### src/rtl/dmem_arbiter.sv
// Two-port arbiter in front of a single-port, word-wide data memory.
// Sub-word stores become a two-cycle read-modify-write because the memory only writes whole words.
module dmem_arbiter #(
    parameter int ADDR_WIDTH     = 10,
    parameter bit FIXED_PRIORITY = 1'b0
) (
    input  logic                  clk,
    input  logic                  reset_n,
    input  logic                  a_req,
    input  logic                  a_we,
    input  logic [ADDR_WIDTH-1:0] a_byte_address,
    input  logic [3:0]            a_wstrb,
    input  logic [31:0]           a_write_data,
    output logic                  a_ack,
    output logic [31:0]           a_read_data,
    input  logic                  b_req,
    input  logic                  b_we,
    input  logic [ADDR_WIDTH-1:0] b_byte_address,
    input  logic [3:0]            b_wstrb,
    input  logic [31:0]           b_write_data,
    output logic                  b_ack,
    output logic [31:0]           b_read_data,
    output logic [ADDR_WIDTH-1:0] mem_byte_address,
    output logic                  mem_write_enable,
    output logic [31:0]           mem_write_data,
    input  logic [31:0]           mem_read_data
);

    typedef enum logic [1:0] {IDLE, RMW, RESP} state_t;

    state_t                  state_reg, state_next;
    logic                    last_b_reg, last_b_next;
    logic                    grant_b_reg, grant_b_next;
    logic [ADDR_WIDTH-1:0]   addr_reg, addr_next;
    logic [31:0]             merge_reg, merge_next;
    logic [31:0]             a_rd_reg, a_rd_next;
    logic [31:0]             b_rd_reg, b_rd_next;
    logic                    mem_we_int;

    logic                    sel_b;
    logic                    sel_we;
    logic [ADDR_WIDTH-1:0]   sel_addr;
    logic [3:0]              sel_strb;
    logic [31:0]             sel_data;
    logic [31:0]             lane_mask;

    // B wins only when alone, or on a tie in round-robin mode when A was served last.
    assign sel_b    = b_req && (!a_req || (!FIXED_PRIORITY && !last_b_reg));
    assign sel_we   = sel_b ? b_we           : a_we;
    assign sel_addr = sel_b ? b_byte_address : a_byte_address;
    assign sel_strb = sel_b ? b_wstrb        : a_wstrb;
    assign sel_data = sel_b ? b_write_data   : a_write_data;

    generate
        for (genvar gi = 0; gi < 4; gi++) begin : g_lane
            assign lane_mask[8*gi +: 8] = {8{sel_strb[gi]}};
        end
    endgenerate

    always_ff @(posedge clk or negedge reset_n) begin
        if (!reset_n) begin
            state_reg   <= IDLE;
            last_b_reg  <= 1'b1;
            grant_b_reg <= 1'b0;
            addr_reg    <= '0;
            merge_reg   <= '0;
            a_rd_reg    <= '0;
            b_rd_reg    <= '0;
        end else begin
            state_reg   <= state_next;
            last_b_reg  <= last_b_next;
            grant_b_reg <= grant_b_next;
            addr_reg    <= addr_next;
            merge_reg   <= merge_next;
            a_rd_reg    <= a_rd_next;
            b_rd_reg    <= b_rd_next;
        end
    end

    always_comb begin
        state_next       = state_reg;
        last_b_next      = last_b_reg;
        grant_b_next     = grant_b_reg;
        addr_next        = addr_reg;
        merge_next       = merge_reg;
        a_rd_next        = a_rd_reg;
        b_rd_next        = b_rd_reg;
        mem_byte_address = '0;
        mem_we_int       = 1'b0;
        mem_write_data   = '0;
        a_ack            = 1'b0;
        b_ack            = 1'b0;
        case (state_reg)
            IDLE: begin
                if (a_req || b_req) begin
                    grant_b_next     = sel_b;
                    last_b_next      = sel_b;
                    mem_byte_address = sel_addr;
                    if (!sel_we) begin
                        if (sel_b) b_rd_next = mem_read_data;
                        else       a_rd_next = mem_read_data;
                        state_next = RESP;
                    end else if (sel_strb == 4'b1111) begin
                        mem_we_int     = 1'b1;
                        mem_write_data = sel_data;
                        state_next     = RESP;
                    end else if (sel_strb == 4'b0000) begin
                        state_next = RESP;
                    end else begin
                        addr_next  = sel_addr;
                        merge_next = (sel_data & lane_mask) | (mem_read_data & ~lane_mask);
                        state_next = RMW;
                    end
                end
            end
            RMW: begin
                mem_byte_address = addr_reg;
                mem_we_int       = 1'b1;
                mem_write_data   = merge_reg;
                state_next       = RESP;
            end
            RESP: begin
                a_ack      = !grant_b_reg;
                b_ack      = grant_b_reg;
                state_next = IDLE;
            end
            default: state_next = IDLE;
        endcase
    end

    // Gate with reset so a held full-word request cannot write while reset is low.
    assign mem_write_enable = mem_we_int & reset_n;
    assign a_read_data      = a_rd_reg;
    assign b_read_data      = b_rd_reg;

endmodule

### config.mk
export PLATFORM = ihp-sg13g2
export DESIGN_NAME = dmem_arbiter
export DESIGN_NICKNAME = d
export VERILOG_FILES = /design/src/rtl/dmem_arbiter.sv
export SDC_FILE = /design/constraint.sdc
export NUM_CORES = 1
export LEC_CHECK = 0
export ABC_CLOCK_PERIOD_IN_PS = 1570
export BUFFER_PORTS_ARGS = -buffer_cell sg13g2_buf_2
export CORE_ASPECT_RATIO = 1.25
export CORE_UTILIZATION = 45
export DETAILED_ROUTE_END_ITERATION = 6
export PLACE_DENSITY = 0.81
export REMOVE_ABC_BUFFERS = 1
export SLEW_MARGIN = 20
export SYNTH_ARGS = -nofsm -noshare
export SYNTH_HDL_FRONTEND = slang
export SYNTH_SLANG_ARGS = --single-unit
### constraint.sdc
create_clock -name clk -period 1.57 [get_ports clk]
set_input_delay 0.157 -clock clk [delete_from_list [all_inputs] [get_ports clk]]
set_output_delay 0.157 -clock clk [all_outputs]
set_load 0.005 [all_outputs]
Yosys cells after proc, flatten, opt, wreduce, memory -nomap -nowiden. Index checks and enable logic that the tools add are counted.

Word-level logic and storage cells: 53. Output and inout bits: 109. Register bits: 110. Bits of input ports: 130.

Bitwise gates (word level): 9. Equality and inequality tests: 4. Multiplexer cells: 21. Reduce and logical (&&, ||, !) cells: 12.

Operators by type and width (number): $mux 32 (4); $and 32x32->32 (2); $pmux 32 s2 (1); $not 32->32 (1); $or 32x32->32 (1); $mux 10 (2); $pmux 10 s2 (1); $mux 2 (4); $reduce_and 4->1 (2); $mux 1 (6); $reduce_and 5->1 (1); $eq 4x4->1 const B (1); $logic_not 4->1 (1); $mux 4 (1); $not 1->1 (4); $pmux 2 s2 (1); $logic_not 1->1 (3); $eq 2x1->1 const B (1); $eq 2x2->1 const B (1); $logic_not 2->1 (1); $logic_or 1x1->1 (2); $ne 2x2->1 const B (1); $pmux 1 s2 (1); $reduce_and 2->1 (1); 2 further kinds (2).

Depth between registers and ports, before layout. Gate-level depths: netlist of the first run.

Depth after elaboration: 10. Gate-level depth with buffers: 9. Depth with buffers taken out: 6.

Worst setup path after synthesis of the first run. No wires, ideal clock.

Kind: flip-flop to flip-flop. Start: register last_b_reg. End: register merge_reg[10]. Slack: 0.374 ns. Clock period less this slack: 1.196 ns. Stages on the path, launching flop included: 10. Library setup time: 0.122 ns. Data required time: 1.448 ns. Buffers on the path: 3. Arrival time: 1.075 ns. Cells stage by stage: dfrbpq_1 > nand2b_2 > and2_1 > buf_8 > mux2_1 > or2_1 > buf_4 > inv_8 > buf_16 > mux2_1.

Cells in the longest elaborated chain, start to end: 7. Elaborated cells on any way between the ends: 15. Those cells by class: eq/ne (1); mux (3); bitwise (6); reduce/logical (5).

RTL lines: from (decl) (line 32) `logic last_b_reg, last_b_next;`; from (signal assigned) (line 71) `last_b_reg <= last_b_next;`; $logic_not 1->1 * (line 48) `assign sel_b = b_req && (!a_req || (!FIXED_PRIORITY && !last_b_reg));`; $logic_or 1x1->1 * (line 48); $logic_and 1x1->1 * (line 48); $mux 4 (line 51) `assign sel_strb = sel_b ? b_wstrb : a_wstrb;`; $eq 4x4->1 (tied with other cells) (line 103) `end else if (sel_strb == 4'b1111) begin`; $not 1->1 (no source line) or $and 32x32->32 (tied branches); $reduce_and 5->1 (no source line) or $or 32x32->32 (tied branches); to (signal assigned) (line 74) `merge_reg <= merge_next;`; to (decl) (line 35) `logic [31:0] merge_reg, merge_next;`.

Mark *: on every way between the ends. The rest lies on a longest branch, timed or not. A chain may end at the register's enable or synchronous reset.

Worst setup path in the final report of the first run.
Start: register last_b_reg. End: output port mem_write_data[9].

Cells in the longest elaborated chain, start to end: 9. Elaborated cells on any way between the ends: 11. Those cells by class: eq/ne (1); mux (7); reduce/logical (3).

RTL lines: $logic_not 1->1 * (line 48); $logic_or 1x1->1 * (line 48); $logic_and 1x1->1 * (line 48); $mux 4 (line 51); $eq 4x4->1 (line 103); $mux 32 (line 103); $mux 32 * (line 99) `if (!sel_we) begin`; $mux 32 * (line 95) `if (a_req || b_req) begin`; $pmux 32 s2 * (line 93) `case (state_reg)`; to (decl) (line 25) `output logic [31:0] mem_write_data,`.

Marks and branches as above.

==> results.sh, run 1 <==
export IMPL_status="finished with violations"
export IMPL_failed_checks="fanout limit"
export IMPL_crit_type="reg2out"
export IMPL_yosysWarningCount=1
export IMPL_wl_metal2_microns=13530
export IMPL_syn_avg_cell_area_sq_um=22.54
export IMPL_layout_drive_gt1_share_pct=38.32
export IMPL_min_path_cells=2
export IMPL_endpoint_kind="output pin"
export IMPL_die_x_microns=171.9
export IMPL_internal_power_mw=9.006
export IMPL_reg2reg_from="last_b_reg$_DFFE_PN1P_"
export IMPL_ys_ff_latch=110
export IMPL_clk_latency_ns=0.29
export IMPL_cts_tree="done"
export IMPL_power_mw=11.42
export IMPL_fin_nets=905
export IMPL_yosysSeqAreaShare_pct=51.08
export IMPL_port_buffers=238
export IMPL_netlist_area_leader_share_pct=51.08
export IMPL_wl_metal4_microns=456
export IMPL_drv_slew=0
export IMPL_die_h_microns=206.2
export IMPL_core_rowCount=44
export IMPL_wire_per_inst_microns=33.06
export IMPL_swShare_pct=21.17
export IMPL_drt_initial_drc_count=198
export IMPL_ys_types=26
export IMPL_ios=239
export IMPL_timing_max_cap_violations=0
export IMPL_grt_antenna_before_repair=0
export IMPL_cts_htree_levels=4
export IMPL_fin_crit_ns=1.519
export IMPL_seq_area_sq_mm=0.005391
export IMPL_routed_wl_microns=25620
export IMPL_gp_routability_congestion=0.6150
export IMPL_diodes=0
export IMPL_start_util_pct=46.53
export IMPL_drtAntennaViolNets=0
export IMPL_min_from="mem_read_data[24]"
export IMPL_fin_crit_sh_pct=96.76
export IMPL_hold_class="in2reg"
export IMPL_clk_pin_slew_ns=0.03
export IMPL_rsz0062_at_grt="yes"
export IMPL_cts_sinks=110
export IMPL_cts_hold_buf=0
export IMPL_grt_first_pass_wirelength_microns=37140
export IMPL_hold_end="a_read_data[24]$_DFFE_PN0P_"
export IMPL_seqPwrFrac_pct=53.7
export IMPL_p_clk_share_pct=20.3
export IMPL_taps=0
export IMPL_worstPathArrival_ns=1.36
export IMPL_track_usage_pct=9.381
export IMPL_cts_root_buf="buf_8"
export IMPL_firstDrtPassIters=4
export IMPL_overflow=0
export IMPL_core_area_sq_mm=0.02267
export IMPL_synth_top_area_cell="dfrbpq_1"
export IMPL_clock_path_buffers=2
export IMPL_holdWs_ns=0.06976
export IMPL_routed_wl_metal3_microns=11630
export IMPL_drc=0
export IMPL_cp_start_kind="flop"
export IMPL_post_dp_hpwl_microns=20590
export IMPL_synthCells=468
export IMPL_power_density_mw_per_mm2=827.4
export IMPL_fp_dieArea_sq_mm=0.03545
export IMPL_p_leak_nw=676.1
export IMPL_clock_skew_ns=0.003558
export IMPL_hold_viol_final=0
export IMPL_n_fill_cell=1118
export IMPL_fmax_ghz=0.6583
export IMPL_drv_fanout=1
export IMPL_vias=4632
export IMPL_cp_required_ns=1.41
export IMPL_multi_input_area_sq_mm=0.004532
export IMPL_first_global_vias=5003
export IMPL_synth_area_top_cells="dfrbpq_1 51%, mux2_1 28%, and2_1 4.0%"
export IMPL_ir_worst_vdd_mv=13.51
export IMPL_grt_max_degree=17
export IMPL_power_switching_mw=2.418
export IMPL_routed_via_density=5.977
export IMPL_r2r_setup_slack_ns=0.10
export IMPL_cts_buffers=17
export IMPL_syn_to_final_growth_pct=30.89
export IMPL_r2r_end="merge_reg[26]$_DFFE_PN0P_"
export IMPL_worstMarginPinSlew_ns=0.3017
export IMPL_reg2regPathDepth=8
export IMPL_cp_startpoint="last_b_reg$_DFFE_PN1P_"
export IMPL_syn_area_sq_mm=0.01055
export IMPL_setup_violations=0
export IMPL_combPwrFrac_pct=26.0
export IMPL_top_layer_used="Metal4"
export IMPL_crit_fanout=5
export IMPL_max_slew_margin_rel_pct=87.97
-- how the worst max path moves through the flow --
stage	end	depth (start not counted)	slack, ns
floorplan	b_read_data[0]$_DFFE_PN0P_	4	-1.21
global placement	mem_write_data[23]	8	0.18
detailed placement	merge_reg[15]$_DFFE_PN0P_	7	0.12
CTS	mem_write_data[4]	7	0.002
global route	mem_write_data[21]	8	-0.02
finish	mem_write_data[9]	8	0.05
-- placed cells by master (no fill, tap or decap), drive strengths merged --
cell and n:
nand2b 1, nand2 11, o21ai 33, nor2 3, a21oi 13, dfrbpq 110, nand3b 2, buf 340
nor3 1, nor2b 3, inv 6, a22oi 2, nand4 1, and2 46, and4 1, or4 2
mux2 165, a21o 32, nand3 2, or2 1
-- worst max-delay path, stage by stage, from the launching register on --
cell and delay [ns]:
dfrbpq_2 0.18, nand2b_2 0.12, and2_2 0.13, a22oi_1 0.14
nor2_2 0.10, buf_8 0.11, buf_2 0.09, a21o_1 0.11
buf_2 0.08
-- through the flow --
stage / std cells / setup TNS (ns) / area (sq um) / setup WS [ns] / util [%]
final: 775 / 0 / 13810 / 0.05090 / 60.90
after CTS: 763 / 0 / 13540 / 0.001813 / 59.74
after global routing: 775 / -0.3592 / 13810 / -0.02416 / 60.90
after floorplan: 433 / -98.09 / 9954 / -1.206 / -
after global placement: 741 / 0 / 12700 / 0.1752 / 56.02
after detailed placement: 741 / 0 / 12700 / 0.1213 / 56.02
-- cell families (layout without fill, tap and decap cells) --
group / count (synthesis) / count (layout) / share of synthesized area [%]
muxes: 165 / 165 / 28.38
buffers and inverters: 39 / 346 / 5.968
AOI/OAI and AO/OA: 80 / 80 / 8.014
DFF: 110 / 110 / 51.08
and+or+nand+nor: 74 / 74 / 6.553
-- layer usage --
metal   vias to the layer above  track usage, %
Metal4                        0               0
Metal3                       67           15.48
Metal2                     2198           22.66
Metal1                     2367               -
Metal5                        -               0
-- power groups by stage --
stage / logic [mW] / registers [mW] / clock network [mW]
6_report: 2.97 / 6.13 / 2.32
3_5_place_dp: 2.89 / 6.17 / 0
4_1_cts: 2.93 / 6.15 / 2.35
5_1_grt: 3.22 / 6.24 / 2.44
2_1_floorplan: 1.51 / 6.05 / 0
3_3_place_gp: 2.83 / 6.11 / 0
-- Yosys cell counts --
master and instances:
nor3_2 1, nand2_1 11, nand2b_2 1, nand3b_1 2, a21o_1 32, buf_16 4
mux2_1 165, buf_8 7, o21ai_1 33, and4_1 1, or2_1 1, nor2b_1 3
buf_4 8, nor2_1 1, or4_1 2, nand3_1 2, nand4_1 1, buf_2 9
dfrbpq_1 110, buf_1 7, inv_1 3, nor2_2 2, a22oi_1 2, a21oi_1 13
inv_8 1, and2_1 46
-- final cells by class --
cell class / count / area share, %
timing repair buffer: 323 / 22.38
multi-input combinational: 319 / 32.83
inverter: 4 / 0.2497
clock inverter: 2 / 0.07884
clock buffer: 17 / 5.427
sequential: 110 / 39.04
-- what timing repair did --
action / 4_1_cts / 5_1_grt
gates cloned: 0 / 0
endpoints found under the setup margin: 36 / 42
pin swaps: 1 / 3
gates resized for setup: 12 / 24
setup buffers: 3 / 12
Power figures use the tool's default switching activity.
==> run 2: changes to the inputs <==
- SETUP_SLACK_MARGIN: not set -> 0.1
==> results.sh, run 2 (same netlist as run 1, synthesis figures left out) <==
export IMPL_drc=0
export IMPL_crit_chain="nand2b_2 > and2_2 > a22oi_1 > nor2_2 > buf_8 > buf_8 > a21o_1 > buf_2"
export IMPL_syn_to_final_growth_pct=33.75
export IMPL_clk_latency_ns=0.30
export IMPL_n_fill_cell=1095
export IMPL_core_area_sq_mm=0.02267
export IMPL_cts_tree="done"
export IMPL_wire_per_inst_microns=32.82
export IMPL_grt_first_pass_wirelength_microns=37480
export IMPL_post_dp_hpwl_microns=20590
export IMPL_hold_end="b_read_data[20]$_DFFE_PN0P_"
export IMPL_cts_root_buf="buf_8"
export IMPL_taps=0
export IMPL_hold_viol_final=0
export IMPL_status="finished with violations"
export IMPL_clock_path_buffers=2
export IMPL_timing_max_cap_violations=0
export IMPL_max_slew_margin_rel_pct=90.28
export IMPL_ios=239
export IMPL_track_usage_pct=9.476
export IMPL_cp_start_kind="flop"
export IMPL_ir_worst_vdd_mv=19.08
export IMPL_critPathBufInv=3
export IMPL_fin_crit_ns=1.524
export IMPL_die_h_microns=206.2
export IMPL_firstDrtPassIters=4
export IMPL_vias=4680
export IMPL_failed_checks="fanout limit"
export IMPL_drt_initial_drc_count=237
export IMPL_reg2regPathDepth=8
export IMPL_drv_fanout=1
export IMPL_port_buffers=238
export IMPL_multi_input_area_sq_mm=0.004581
export IMPL_reg2reg_from="last_b_reg$_DFFE_PN1P_"
export IMPL_routed_via_density=5.962
export IMPL_worstMarginPinSlew_ns=0.2436
export IMPL_drv_slew=0
export IMPL_cp_required_ns=1.41
export IMPL_r2r_setup_slack_ns=0.17
export IMPL_min_path_cells=2
export IMPL_die_x_microns=171.9
export IMPL_cts_sinks=110
export IMPL_r2r_end="merge_reg[26]$_DFFE_PN0P_"
export IMPL_final_util_pct=62.23
export IMPL_min_from="mem_read_data[20]"
export IMPL_path_common_cell="buf_8"
export IMPL_hold_class="in2reg"
export IMPL_endpoint_kind="output pin"
export IMPL_clk_pin_slew_ns=0.03
export IMPL_fin_nets=915
export IMPL_first_global_vias=5058
export IMPL_cp_startpoint="last_b_reg$_DFFE_PN1P_"
export IMPL_fin_crit_sh_pct=97.08
export IMPL_final_common_cell="buf_2"
export IMPL_drtAntennaViolNets=0
export IMPL_p_leak_nw=666.0
export IMPL_cts_buffers=17
export IMPL_routed_wl_microns=25770
export IMPL_overflow=0
export IMPL_rsz0062_at_grt="yes"
export IMPL_setup_violations=0
export IMPL_grt_max_degree=17
export IMPL_start_util_pct=46.53
export IMPL_diodes=0
export IMPL_seq_area_sq_mm=0.005391
export IMPL_worstPathArrival_ns=1.37
export IMPL_crit_fanout=5
export IMPL_gp_routability_congestion=0.6150
export IMPL_slowest_delay_ns=0.19
export IMPL_fmax_ghz=0.6561
export IMPL_holdWs_ns=0.06924
export IMPL_critPathSlowestCell="dfrbpq_2"
export IMPL_layout_common_cells="253 x buf_2, 162 x mux2_1, 109 x dfrbpq_1"
export IMPL_layout_drive_gt1_share_pct=40.00
export IMPL_clock_skew_ns=0.003446
export IMPL_core_rowCount=44
export IMPL_fp_dieArea_sq_mm=0.03545
export IMPL_grt_antenna_before_repair=0
export IMPL_crit_family="simple AND/OR/NAND/NOR gates"
export IMPL_crit_type="reg2out"
export IMPL_cts_htree_levels=4
export IMPL_power_density_mw_per_mm2=816.6
==> run 2: cell types whose count changed in the layout (fill, tap and decap cells not counted), sizes merged <==
cell  before  now
buf      340  350
==> run 2: timing repair <==
item / 4_1_cts / 5_1_grt
pin swaps: 12 / 19
setup buffers: 20 / 5
resized for setup: 40 / 27
hold buffers: 0 / 0
endpoints found under the setup margin: 43 / 75
hold endpoints to repair: 0 / 0
==> run 2: area by class of cell <==
class                           instances  share of cell area (%)
Multi-Input combinational cell        319                   32.47
Sequential cell                       110                   38.21
Clock buffer                           17                   5.311
Inverter                                4                  0.2443
Clock inverter                          2                 0.07716
Timing Repair Buffer                  333                   23.69
==> run 2: how the worst max path moves through the flow <==
stage	end	slack, ns	depth (start not counted)
final	mem_write_data[22]	0.05	8
after detailed placement	merge_reg[15]$_DFFE_PN0P_	0.12	7
after floorplan	b_read_data[0]$_DFFE_PN0P_	-1.21	4
after global routing	mem_write_data[13]	-0.03	8
after global placement	mem_write_data[23]	0.18	8
after CTS	mem_write_data[31]	0.07	8
==> run 2: layer usage <==
layer,GRT usage [%],wire [microns],part of all wire [%],up-vias
Metal1,-,-,-,2382
Metal2,23.12,13720,53,2218
Metal3,15.39,11590,45,76
Metal4,0.07520,408,1.6,4
Metal5,0,44,0.17,-
==> run 2: metrics by stage <==
step	setup WS [ns]	power [mW]	cell area, sq um	TNS, ns	std cells
6_report	0.04577	11.52	14110	0	785
5_1_grt	-0.03467	11.99	14110	-0.4183	785
4_1_cts	0.07121	11.52	13890	0	780
3_5_place_dp	0.1213	9.057	12700	0	741
3_3_place_gp	0.1752	8.936	12700	0	741
2_1_floorplan	-1.206	7.562	9954	-98.09	433
==> run 2: where the power goes <==
part,internal [mW],switching (mW)
Combinational,1.88,1.19
Sequential,5.67,0.470
Clock,1.53,0.790
==> run 3: changes to the inputs <==
- ABC_CLOCK_PERIOD_IN_PS: 1570 -> 1350
- CORE_MARGIN: not set -> 30
- GPL_TIMING_DRIVEN: not set -> 1
- PLACE_DENSITY: 0.81 -> 0.84
- clock period: 1.57 -> 1.35 ns (I/O delays scaled with it)
==> results.sh, run 3 (same netlist as run 1, synthesis figures left out) <==
export IMPL_crit_type="reg2out"
export IMPL_worstMarginPinSlew_ns=0.2594
export IMPL_worst_slack_ns=-0.2126
export IMPL_cp_required_ns=1.22
export IMPL_layout_common_cells="253 x buf_2, 164 x mux2_1, 107 x dfrbpq_1"
export IMPL_fin_crit_ns=1.563
export IMPL_r2r_setup_slack_ns=-0.03
export IMPL_layout_drive_gt1_share_pct=41.32
export IMPL_min_path_cells=2
export IMPL_cts_tree="done"
export IMPL_cts_sinks=110
export IMPL_clk_latency_ns=0.30
export IMPL_crit_chain="nand2b_2 > and2_2 > buf_8 > a22oi_1 > nor2_2 > buf_8 > buf_1 > a21o_1 > buf_2"
export IMPL_reg2reg_from="last_b_reg$_DFFE_PN1P_"
export IMPL_clk_pin_slew_ns=0.03
export IMPL_cts_buffers=17
export IMPL_fin_nets=965
export IMPL_drv_fanout=1
export IMPL_grt_antenna_before_repair=0
export IMPL_clock_path_buffers=2
export IMPL_p_leak_nw=654.7
export IMPL_cts_root_buf="buf_8"
export IMPL_status="finished with violations"
export IMPL_critPathSlowestCell="dfrbpq_2"
export IMPL_core_area_sq_mm=0.02319
export IMPL_worstPathArrival_ns=1.43
export IMPL_cts_htree_levels=4
export IMPL_wire_per_inst_microns=38.48
export IMPL_start_util_pct=45.49
export IMPL_track_usage_pct=8.738
export IMPL_r2r_end="merge_reg[6]$_DFFE_PN0P_"
export IMPL_clock_skew_ns=0.008784
export IMPL_timing_max_cap_violations=0
export IMPL_core_rowCount=45
export IMPL_post_dp_hpwl_microns=24360
export IMPL_grt_max_degree=17
export IMPL_firstDrtPassIters=4
export IMPL_rsz0062_at_grt="yes"
export IMPL_path_common_cell="buf_8"
export IMPL_routed_via_density=6.180
export IMPL_drc=0
export IMPL_drt_initial_drc_count=287
export IMPL_crit_fanout=7
export IMPL_drv_slew=0
export IMPL_cp_start_kind="flop"
export IMPL_ir_worst_vdd_mv=10.03
export IMPL_hold_class="in2reg"
export IMPL_final_setup_tns_ns=-6.660
export IMPL_port_buffers=238
export IMPL_slowest_delay_ns=0.19
export IMPL_die_x_microns=196.9
export IMPL_die_h_microns=231.2
export IMPL_final_util_pct=66.72
export IMPL_fmax_ghz=0.6399
export IMPL_hold_viol_final=0
export IMPL_first_global_vias=5192
export IMPL_max_slew_margin_rel_pct=89.65
export IMPL_hold_end="a_read_data[16]$_DFFE_PN0P_"
export IMPL_critPathBufInv=4
export IMPL_gp_routability_congestion=0.6007
export IMPL_endpoint_kind="output pin"
export IMPL_grt_first_pass_wirelength_microns=43460
export IMPL_reg2regPathDepth=9
export IMPL_taps=0
export IMPL_setup_violations=45
export IMPL_overflow=0
export IMPL_power_density_mw_per_mm2=917.6
export IMPL_final_common_cell="buf_2"
export IMPL_fin_crit_sh_pct=115.8
export IMPL_failed_checks="fanout limit, setup timing"
export IMPL_syn_to_final_growth_pct=46.66
export IMPL_min_from="mem_read_data[16]"
export IMPL_crit_family="buffers and inverters"
export IMPL_vias=5160
export IMPL_ios=239
export IMPL_routed_wl_microns=32130
export IMPL_drtAntennaViolNets=0
export IMPL_diodes=0
export IMPL_fp_dieArea_sq_mm=0.04553
run 3: changes by cell type in the layout (fill, tap and decap cells not counted), moves of 2 or more:
cell,previous run,this run
dfrbpq_1,109,107
mux2_2,3,1
buf_1,55,60
buf_4,8,1
buf_16,22,36
a21oi_1,6,3
a21oi_2,7,10
mux2_1,162,164
buf_8,12,34
dfrbpq_2,1,3
dlygate4sd3_1,0,16
run 3: final cells by class:
| cell class | count | area (sq um) |
|---|---|---|
| clock inverter | 2 | 10.89 |
| sequential | 110 | 5394 |
| clock buffer | 17 | 749.3 |
| timing repair buffer | 383 | 4692 |
| inverter | 4 | 34.47 |
| fill | 1008 | 7717 |
| multi-input combinational | 319 | 4590 |
run 3: metal layers:
metal | GRT usage [%] | routed length (microns) | vias up
Metal4 | 0.2586 | 1112 | 2
Metal5 | 0 | 52 | -
Metal3 | 12.88 | 13200 | 141
Metal1 | - | - | 2493
Metal2 | 22.91 | 17770 | 2524
run 3: repair_timing:
action,in CTS,in global routing
setup buffers,31,19
setup endpoints to repair,92,129
resized for setup,71,46
hold endpoints to repair,0,27
pin swaps,17,13
hold buffers,0,16
run 3: report_power, final:
group / internal, mW / switching, mW / total [mW]
combinational: 2.66 / 1.65 / 4.31
sequential: 6.60 / 0.575 / 7.17
clock: 1.78 / 0.939 / 2.72
run 3: per-stage QoR:
stage / std cells / setup slack [ns] / power [mW] / hold WS, ns / cell area [sq um]
floorplan: 433 / -1.426 / 8.794 / 0.2320 / 9954
global placement: 750 / 0.02029 / 10.56 / 0.2724 / 12970
detailed placement: 750 / -0.01629 / 10.74 / 0.2825 / 12970
CTS: 800 / -0.1999 / 13.86 / 0.02041 / 14560
global route: 835 / -0.2743 / 14.78 / 0.002211 / 15470
finish: 835 / -0.2126 / 14.20 / 0.04583 / 15470
run 3: worst max-delay path by stage:
stage / end / slack, ns / start / depth (start not counted)
final: mem_write_data[22] / -0.21 / last_b_reg$_DFFE_PN1P_ / 9
after global routing: mem_write_data[1] / -0.27 / last_b_reg$_DFFE_PN1P_ / 9
after CTS: mem_write_data[9] / -0.20 / last_b_reg$_DFFE_PN1P_ / 9
after detailed placement: mem_write_data[9] / -0.02 / last_b_reg$_DFFE_PN1P_ / 9
after global placement: mem_write_data[14] / 0.02 / last_b_reg$_DFFE_PN1P_ / 9
after floorplan: b_read_data[0]$_DFFE_PN0P_ / -1.43 / last_b_reg$_DFFE_PN1P_ / 4
